===== config.mk =====
export PLATFORM = ihp-sg13g2
export DESIGN_NAME = cic_decimator
export DESIGN_NICKNAME = d
export VERILOG_FILES = /design/src/rtl/cic_decimator.sv
export SDC_FILE = /design/constraint.sdc
export NUM_CORES = 1
export LEC_CHECK = 0
export ABC_AREA = 0
export BUFFER_PORTS_ARGS = -buffer_cell sg13g2_buf_2
export CAP_MARGIN = 20
export CORE_ASPECT_RATIO = 0.9
export CORE_UTILIZATION = 30
export CTS_CLUSTER_SIZE = 5
export DETAILED_ROUTE_END_ITERATION = 6
export MAX_ROUTING_LAYER = Metal4
export SYNTH_ARGS = -nofsm -noshare
export SYNTH_HDL_FRONTEND = slang
export SYNTH_SLANG_ARGS = --single-unit

===== constraint.sdc =====
create_clock -name clk -period 5.6 [get_ports clk]
set_input_delay 1.12 -clock clk [delete_from_list [all_inputs] [get_ports clk]]
set_output_delay 1.12 -clock clk [all_outputs]
set_load 0.02 [all_outputs]

===== src/rtl/cic_decimator.sv =====
// PDM-to-PCM decimator: ORDER-stage CIC (differential delay 1), one PDM bit in per clk,
// one WIDTH-bit two's-complement sample out every DECIM clocks. Define CIC_UNIPOLAR_EN for 0/+1 input mapping.
module cic_decimator #(
    parameter int ORDER = 4,
    parameter int DECIM = 32,
    parameter int WIDTH = 24
) (
    input  logic             clk,
    input  logic             reset,
    input  logic             din,
    output logic [WIDTH-1:0] val
);

    localparam int CW = (DECIM > 1) ? $clog2(DECIM) : 1;

    logic [CW-1:0]    cnt_q, cnt_d;
    logic [WIDTH-1:0] integ_q [ORDER];
    logic [WIDTH-1:0] integ_d [ORDER];
    logic [WIDTH-1:0] dly_q   [ORDER];
    logic [WIDTH-1:0] dly_d   [ORDER];
    logic [WIDTH-1:0] val_q, val_d;
    logic [WIDTH-1:0] x;
    logic             dump;

    always_comb begin
`ifdef CIC_UNIPOLAR_EN
        x = {{(WIDTH-1){1'b0}}, din};
`else
        x = din ? {{(WIDTH-1){1'b0}}, 1'b1} : {WIDTH{1'b1}};
`endif
    end

    // Integrator chain: each stage adds the registered value of the stage before it.
    always_comb begin
        integ_d[0] = integ_q[0] + x;
        for (int k = 1; k < ORDER; k++) begin
            integ_d[k] = integ_q[k] + integ_q[k-1];
        end
    end

    // DECIM is a power of two, so the counter wraps by plain overflow.
    always_comb begin
        dump  = (cnt_q == CW'(DECIM - 1));
        cnt_d = cnt_q + CW'(1);
    end

    always_comb begin
        logic [WIDTH-1:0] acc;
        acc   = integ_q[ORDER-1];
        val_d = val_q;
        for (int k = 0; k < ORDER; k++) begin
            dly_d[k] = dly_q[k];
        end
        if (dump) begin
            for (int k = 0; k < ORDER; k++) begin
                dly_d[k] = acc;
                acc      = acc - dly_q[k];
            end
            val_d = acc;
        end
    end

    always_ff @(posedge clk or posedge reset) begin
        if (reset) begin
            cnt_q <= '0;
            val_q <= '0;
            for (int k = 0; k < ORDER; k++) begin
                integ_q[k] <= '0;
                dly_q[k]   <= '0;
            end
        end else begin
            cnt_q <= cnt_d;
            val_q <= val_d;
            for (int k = 0; k < ORDER; k++) begin
                integ_q[k] <= integ_d[k];
                dly_q[k]   <= dly_d[k];
            end
        end
    end

    assign val = val_q;

endmodule


==> results of run 1 <==
[metrics by stage]
step	setup WS (ns)	instances	TNS (ns)	area [um2]	util (%)
floorplan	0.531	2077	0	29500	-
global placement	0.411	1935	0	28200	29.0
detailed placement	0.214	1935	0	28200	29.0
CTS	0.159	1994	0	30800	31.7
global route	-0.0378	2010	-0.0633	30900	31.8
finish	0.412	2010	0	30900	31.8
[worst max-delay path: cells and delay by family (launching register included)]
kind            cells  cell delay (ns)
buf+inv             3             0.37
xor+xnor            2             0.36
simple gates       11             1.81
flops               1             0.23
compound gates     14             2.31
[sequential cells by signal (all words and copies together), names as in the netlist]
signal / cells
cnt_q: 5
dly_q: 96
integ_q: 96
val: 24
[layer usage]
layer | up-vias | GRT usage, %
Metal1 | 6854 | -
Metal4 | 0 | 0
Metal3 | 181 | 6.82
Metal2 | 5529 | 10.8
Metal5 | - | -
[placed cells by master (no fill, tap or decap), types with 39 or more instances in the layout]
cell type / synthesis / layout
o21ai_1: 224 / 224
dfrbpq_1: 221 / 221
a221oi_1: 46 / 46
buf_16: 0 / 57
a21oi_1: 114 / 114
nor3_1: 45 / 45
a21o_1: 39 / 39
nand3_1: 40 / 40
xor2_1: 74 / 74
nand2_1: 217 / 217
inv_1: 102 / 103
nor2_1: 126 / 125
xnor2_1: 246 / 246
buf_1: 216 / 115
and2_1: 45 / 45
[what timing repair did]
action / 4_1_cts / 5_1_grt
gates resized for setup: 0 / 1
hold buffers: 0 / 0
setup endpoints to repair: 0 / 5
setup buffers: 0 / 16
[final cells by class]
class                      instances  area, um2  share of cell area [%]
clock buffer                      58       2610                    8.44
clock inverter                     1       5.44                  0.0176
inverter                         102        555                    1.79
multi-input combinational       1482      15800                    51.1
sequential                       221      10800                    35.0
timing repair buffer             146       1120                    3.63
[worst paths after layout]
check                      depth (start not counted)  slack [ns]          to      start
setup / recovery                                  30        0.41     val[23]  dly_q[73]
hold / removal                                     1        0.26    cnt_q[0]   cnt_q[0]
setup reg to reg                                  30        0.41     val[23]  dly_q[73]
hold reg to reg                                    1        0.26    cnt_q[0]   cnt_q[0]
max in group asynchronous                          7        3.31     val[15]      reset
min in group asynchronous                          3        1.29  integ_q[3]      reset
[cells by family after synthesis]
kind of cell    count (synthesis)  synth area share, %
compound gates                452                 15.5
xor+xnor                      320                 15.8
buf+inv                       374                 9.66
flops                         221                 36.7
mux                            36                 2.22
simple gates                  674                 20.1
==> results_dict.tcl, run 1 <==
set metrics [dict create \
    setup_viol_count_final 0 \
    grt_pass1_vias 12300 \
    nWellTaps 0 \
    postSynthAreaPerCell_um2 14.2 \
    numCtsBuffers 54 \
    initial_utilization_pct 30.3 \
    fmax_mhz 193 \
    ys_seq_area_share_pct 36.7 \
    synth.distinct_cells 38 \
    dr.max_layer_used "Metal4" \
    path_common_cell "o21ai_1" \
    fin_crit_ns 5.19 \
    cp.arrival_ns 5.33 \
    drive_gt1_share_pct 5.77 \
    synthesis.area_um2 29500 \
    wl_per_cell_um 20.3 \
    grt_util_all_layers_pct 5.94 \
    firstDrtPassIters 5 \
    yosysTopAreaCellShare_pct 36.7 \
    antenna_found_initial 0 \
    gr-total-overflow 0 \
    crit_required_ns 5.75 \
    io_buffer_count 26 \
    fill_cells 6282 \
    synthesis.nets 2080 \
    hpwlAfterDp_mm 30.6 \
    final_max_slew_viol_count 0 \
    ys_top_cells_by_count "xnor2_1, o21ai_1, dfrbpq_1" \
    relSlewSlack_pct 83.7 \
    status "complete, no violations" \
    holdWs_ns 0.260 \
    clk_pin_slew_ns 0.02 \
    antenna_left 0 \
    cts_root_buf "buf_16" \
    cts-htree-levels 3 \
    synthTopCellsByArea "dfrbpq_1, xnor2_1, o21ai_1, nand2_1, buf_1" \
    cap_violations 0 \
    route.metal3.wl_mm 17.4 \
    wl_mm 40.7 \
    synthCells 2077 \
    ys_ff_latch 221 \
    rows 78 \
    synth.most_common_cell "xnor2_1" \
    cts_tree "built" \
    min_path_type "flip-flop to flip-flop" \
    metal2_length_mm 22.4 \
    drc 0 \
    cts_sinks 221 \
    slowest_stage "a221oi_1" \
    grt_pass1_wl_mm 69.1 \
    drt-initial-drc-count 592 \
    hold_viol_final 0 \
    vias_per_cell 6.25 \
    end_kind "flip-flop" \
    cpPeakStageDelay_ns 0.30 \
    crit_path_start_kind "flip-flop" \
    die_h_um 332 \
    route.metal4.wl_um 949 \
    period_share_pct 92.6 \
    clock_path_buffers 3 \
    area_growth_pct 4.90 \
    diodes 0 \
    dr_total_vias 12600 \
    ios 27 \
    place_congestion 0.535 \
    drv_fanout 0 \
    clk_latency_ns 0.27 \
    cp_max_fo 7 \
    critPathKind "flip-flop to flip-flop" \
    core_area_um2 97200 \
    dieArea_um2 121000 \
    ys.flop_type "dfrbpq_1" \
    finalNetCount 2010 \
    yosys_warnings 1 \
    yosysTopAreaCell "dfrbpq_1" \
    worst_pin_slew_ns 0.410 \
    clock_skew_ns 0.00701 \
    grt_max_degree 9 \
    grt_setup_unrepaired "true" \
    die_width_um 365 \
]
Power of run 1 is not shown: default switching activity piles up to over one toggle a cycle in this logic, so the estimate is an artifact.
==> inputs of run 2 (changes only) <==
- clock period: 5.6 -> 5.4 ns (I/O delays scaled with it)
==> run 2 against run 1 <==
  * Setup slack gained 0.025 ns
  * Critical endpoint is now val[22]
  * Critical path type unchanged
  * Sequential share of layout area shrank 0.22 points
  * Final area grew 0.63%
  * Largest cell class unchanged
  * Wire length grew 2.1%
  * Non-clock buffer count grew 23
  * Utilization grew 0.20 points
==> results_dict.tcl, run 2 (synthesis gave the netlist of run 1 again) <==
set metrics [dict create \
    holdWs_ns 0.266 \
    fill_cells 6291 \
    core_area_um2 97200 \
    dr_total_vias 12700 \
    antenna_left 0 \
    cts_hold_buffers 0 \
    place_congestion 0.537 \
    wl_per_cell_um 20.5 \
    r2r_setup_slack_ns 0.44 \
    multi_input_area_um2 15800 \
    fin_util_pct 32.0 \
    area_growth_pct 5.57 \
    wl_mm 41.6 \
    timing.final.ws_setup_ns 0.437 \
    crit_buf_inv 3 \
    diodes 0 \
    fin_crit_ns 4.96 \
    worst_pin_slew_ns 0.429 \
    finalNetCount 2033 \
    cts-htree-levels 3 \
    cp_max_fo 8 \
    rows 78 \
    cp.arrival_ns 5.11 \
    hold_viol_final 0 \
    grt_pass1_vias 12500 \
    crit_required_ns 5.54 \
    final_cell_mix "xnor2_1, o21ai_1, dfrbpq_1" \
    drc 0 \
    drt-initial-drc-count 640 \
    ios 27 \
    firstDrtPassIters 5 \
    final_common_cell "xnor2_1" \
    fmax_mhz 201 \
    period_share_pct 91.9 \
    final_max_slew_viol_count 0 \
    setup_viol_count_final 0 \
    end_kind "flip-flop" \
    relSlewSlack_pct 82.9 \
    numCtsBuffers 54 \
    die_h_um 332 \
    clock_path_buffers 3 \
    slowest_stage "a221oi_1" \
    hpwlAfterDp_mm 30.9 \
    min_path_type "flip-flop to flip-flop" \
    cpPeakStageDelay_ns 0.28 \
    fin_setup_tns_ns 0 \
    cts_sinks 221 \
    regArea_um2 10800 \
    crit_family "simple AND/OR/NAND/NOR gates" \
    clk_pin_slew_ns 0.02 \
    antenna_found_initial 0 \
    gr-total-overflow 0 \
    status "complete, no violations" \
    vias_per_cell 6.24 \
    io_buffer_count 26 \
    cts_root_buf "buf_16" \
    drive_gt1_share_pct 5.90 \
    grt_pass1_wl_mm 70.5 \
    crit_path_start_kind "flip-flop" \
    cts_tree "built" \
    die_width_um 365 \
    grt_max_degree 9 \
    cap_violations 0 \
    grt_util_all_layers_pct 6.05 \
    critPathKind "flip-flop to flip-flop" \
    clock_skew_ns 0.0103 \
    clk_latency_ns 0.27 \
    drv_fanout 0 \
    dieArea_um2 121000 \
    dp_slack_ns 0.0723 \
    initial_utilization_pct 30.3 \
    nWellTaps 0 \
]
## run 2: cell types whose count changed in the layout (fill, tap and decap cells not counted)
cell and delta:
buf_2 +2, nor2_2 -1, nor2_1 +1, buf_1 +19, a21oi_2 +1, a21oi_1 -1, buf_4 +1, buf_8 +1
## run 2: worst paths after layout
kind                            depth (start not counted)     endpoint      start
worst max-delay path                                   30      val[22]  dly_q[72]
worst min-delay path                                    1     cnt_q[0]   cnt_q[0]
worst max register to register                         30      val[22]  dly_q[72]
worst min register to register                          1     cnt_q[0]   cnt_q[0]
max in group asynchronous                               6    dly_q[21]      reset
min in group asynchronous                               2  integ_q[74]      reset
## run 2: routing by layer
layer	up-vias	global-route usage, %	wire, um
Metal1	6914	-	-
Metal2	5599	10.8	23000
Metal3	165	7.09	17900
Metal4	0	0	769
Metal5	-	-	0
## run 2: area by class of cell
type	instances	area share, %
clock inverter	1	0.0175
inverter	102	1.78
clock buffer	58	8.38
multi-input combinational	1482	50.8
sequential	221	34.8
timing repair buffer	169	4.23
## run 2: stage by stage
step | cell area [um2] | cells
floorplan | 29500 | 2077
global placement | 28200 | 1936
detailed placement | 28200 | 1936
CTS | 30800 | 1995
global route | 31100 | 2033
finish | 31100 | 2033
## run 2: worst reg2reg max path: cells and delay by family (launching register included)
kind / cells / stage delay, ns
simple gates: 13 / 2.06
compound gates: 12 / 1.82
buf+inv: 3 / 0.40
xor+xnor: 2 / 0.31
flops: 1 / 0.24
## run 2: timing repair
action | CTS | global route
resized for setup | 0 | 1
setup buffers | 0 | 38
endpoints found under the setup margin | 0 | 6
Power of run 2 is left out for the same reason.
==> inputs of run 3 (changes only) <==
- REMOVE_ABC_BUFFERS: unset -> 1
==> run 3 against run 2 <==
  * Setup slack got worse by 0.11 ns
  * Clock skew increased by 0.0022 ns
  * Via count increased by 2.1%
  * Largest cell class unchanged
==> results_dict.tcl, run 3 (synthesis gave the netlist of run 1 again) <==
set metrics [dict create \
    core_area_um2 97200 \
    crit_required_ns 5.55 \
    antenna_left 0 \
    critPathKind "flip-flop to flip-flop" \
    dieArea_um2 121000 \
    finalNetCount 2049 \
    place_congestion 0.536 \
    cap_violations 0 \
    grt_pass1_vias 12500 \
    clk_pin_slew_ns 0.02 \
    rr_startpoint "dly_q[72]" \
    fin_setup_tns_ns 0 \
    cts_tree "built" \
    cp.arrival_ns 5.22 \
    clock_skew_ns 0.0125 \
    cts_root_buf "buf_16" \
    slowest_stage "a221oi_1" \
    crit_path_start_kind "flip-flop" \
    drt-initial-drc-count 621 \
    hold_depth 1 \
    die_h_um 332 \
    status "complete, no violations" \
    grt_pass1_wl_mm 72.7 \
    cpPeakStageDelay_ns 0.30 \
    numCtsBuffers 54 \
    cts-htree-levels 3 \
    hp-start "cnt_q[0]" \
    worst_pin_slew_ns 0.426 \
    crit_family "simple AND/OR/NAND/NOR gates" \
    crit_buf_inv 7 \
    area_growth_pct 6.10 \
    grt_util_all_layers_pct 6.37 \
    final_cell_mix "xnor2_1, o21ai_1, dfrbpq_1" \
    nWellTaps 0 \
    fin_cells 2049 \
    initial_utilization_pct 30.3 \
    dp_slack_ns -0.0114 \
    rows 78 \
    final_max_slew_viol_count 0 \
    r2r_cells 34 \
    drc 0 \
    dr_total_vias 12900 \
    diodes 0 \
    wl_per_cell_um 21.1 \
    dp_cells 1937 \
    path_common_cell "o21ai_1" \
    min_path_type "flip-flop to flip-flop" \
    fin_crit_ns 5.07 \
    holdWs_ns 0.267 \
    ios 27 \
    cts_sinks 221 \
    gr-total-overflow 0 \
    rr_endpoint "val[22]" \
    fmax_mhz 197 \
    hold_viol_final 0 \
    setup_viol_count_final 0 \
    die_width_um 365 \
    cp_max_fo 8 \
    clk_latency_ns 0.28 \
    relSlewSlack_pct 83.0 \
    antenna_found_initial 0 \
    vias_per_cell 6.32 \
    grt_max_degree 9 \
    final_common_cell "xnor2_1" \
    io_buffer_count 26 \
    firstDrtPassIters 5 \
    end_kind "flip-flop" \
    clock_path_buffers 3 \
    drv_fanout 0 \
    wl_mm 43.2 \
    period_share_pct 93.9 \
    startpoint "dly_q[72]" \
    hpwlAfterDp_mm 32.4 \
    drive_gt1_share_pct 6.59 \
    timing.final.ws_setup_ns 0.329 \
    r2r_setup_slack_ns 0.33 \
    hold_end "cnt_q[0]" \
]
==> run 3: layout make-up <==
class	instances	area (um2)
clock buffer	58	2610
clock inverter	1	5.44
fill	6293	65900
inverter	102	555
multi-input combinational	1482	15800
sequential	221	10800
timing repair buffer	185	1440
==> run 3: worst max path at each step <==
stage / endpoint / cells past startpoint
detailed placement: val[22] / 28
floorplan: dly_q[74] / 3
finish: val[22] / 34
CTS: val[23] / 28
global route: val[22] / 38
global placement: val[22] / 28
==> run 3: through the flow <==
step                      utilization (%)  cell area [um2]
after global routing                 32.2            31300
final                                32.2            31300
after global placement               29.0            28200
after floorplan                         -            27200
after detailed placement             29.0            28200
after CTS                            31.7            30800
==> run 3: worst reg2reg max path: cells and delay by family (launching register included) <==
family / cells / stage delay, ns
AO/OA/AOI/OAI: 12 / 1.62
XOR/XNOR: 2 / 0.28
buffers and inverters: 7 / 0.94
flip-flops: 1 / 0.25
AND/OR/NAND/NOR: 13 / 1.84
==> run 3: routing by layer <==
| metal | wire (um) | vias to the layer above | GRT usage [%] |
|---|---|---|---|
| Metal3 | 17000 | 239 | 6.67 |
| Metal1 | - | 6951 | - |
| Metal4 | 1280 | 0 | 0.0480 |
| Metal5 | 0 | - | - |
| Metal2 | 24900 | 5750 | 12.3 |
==> run 3: what timing repair did <==
action,CTS,global route
setup endpoints to repair,2,8
hold buffers,0,0
hold endpoints to repair,0,0
pin swaps,1,31
gates resized for setup,0,9
setup buffers,2,51
Power of run 3 is left out for the same reason.
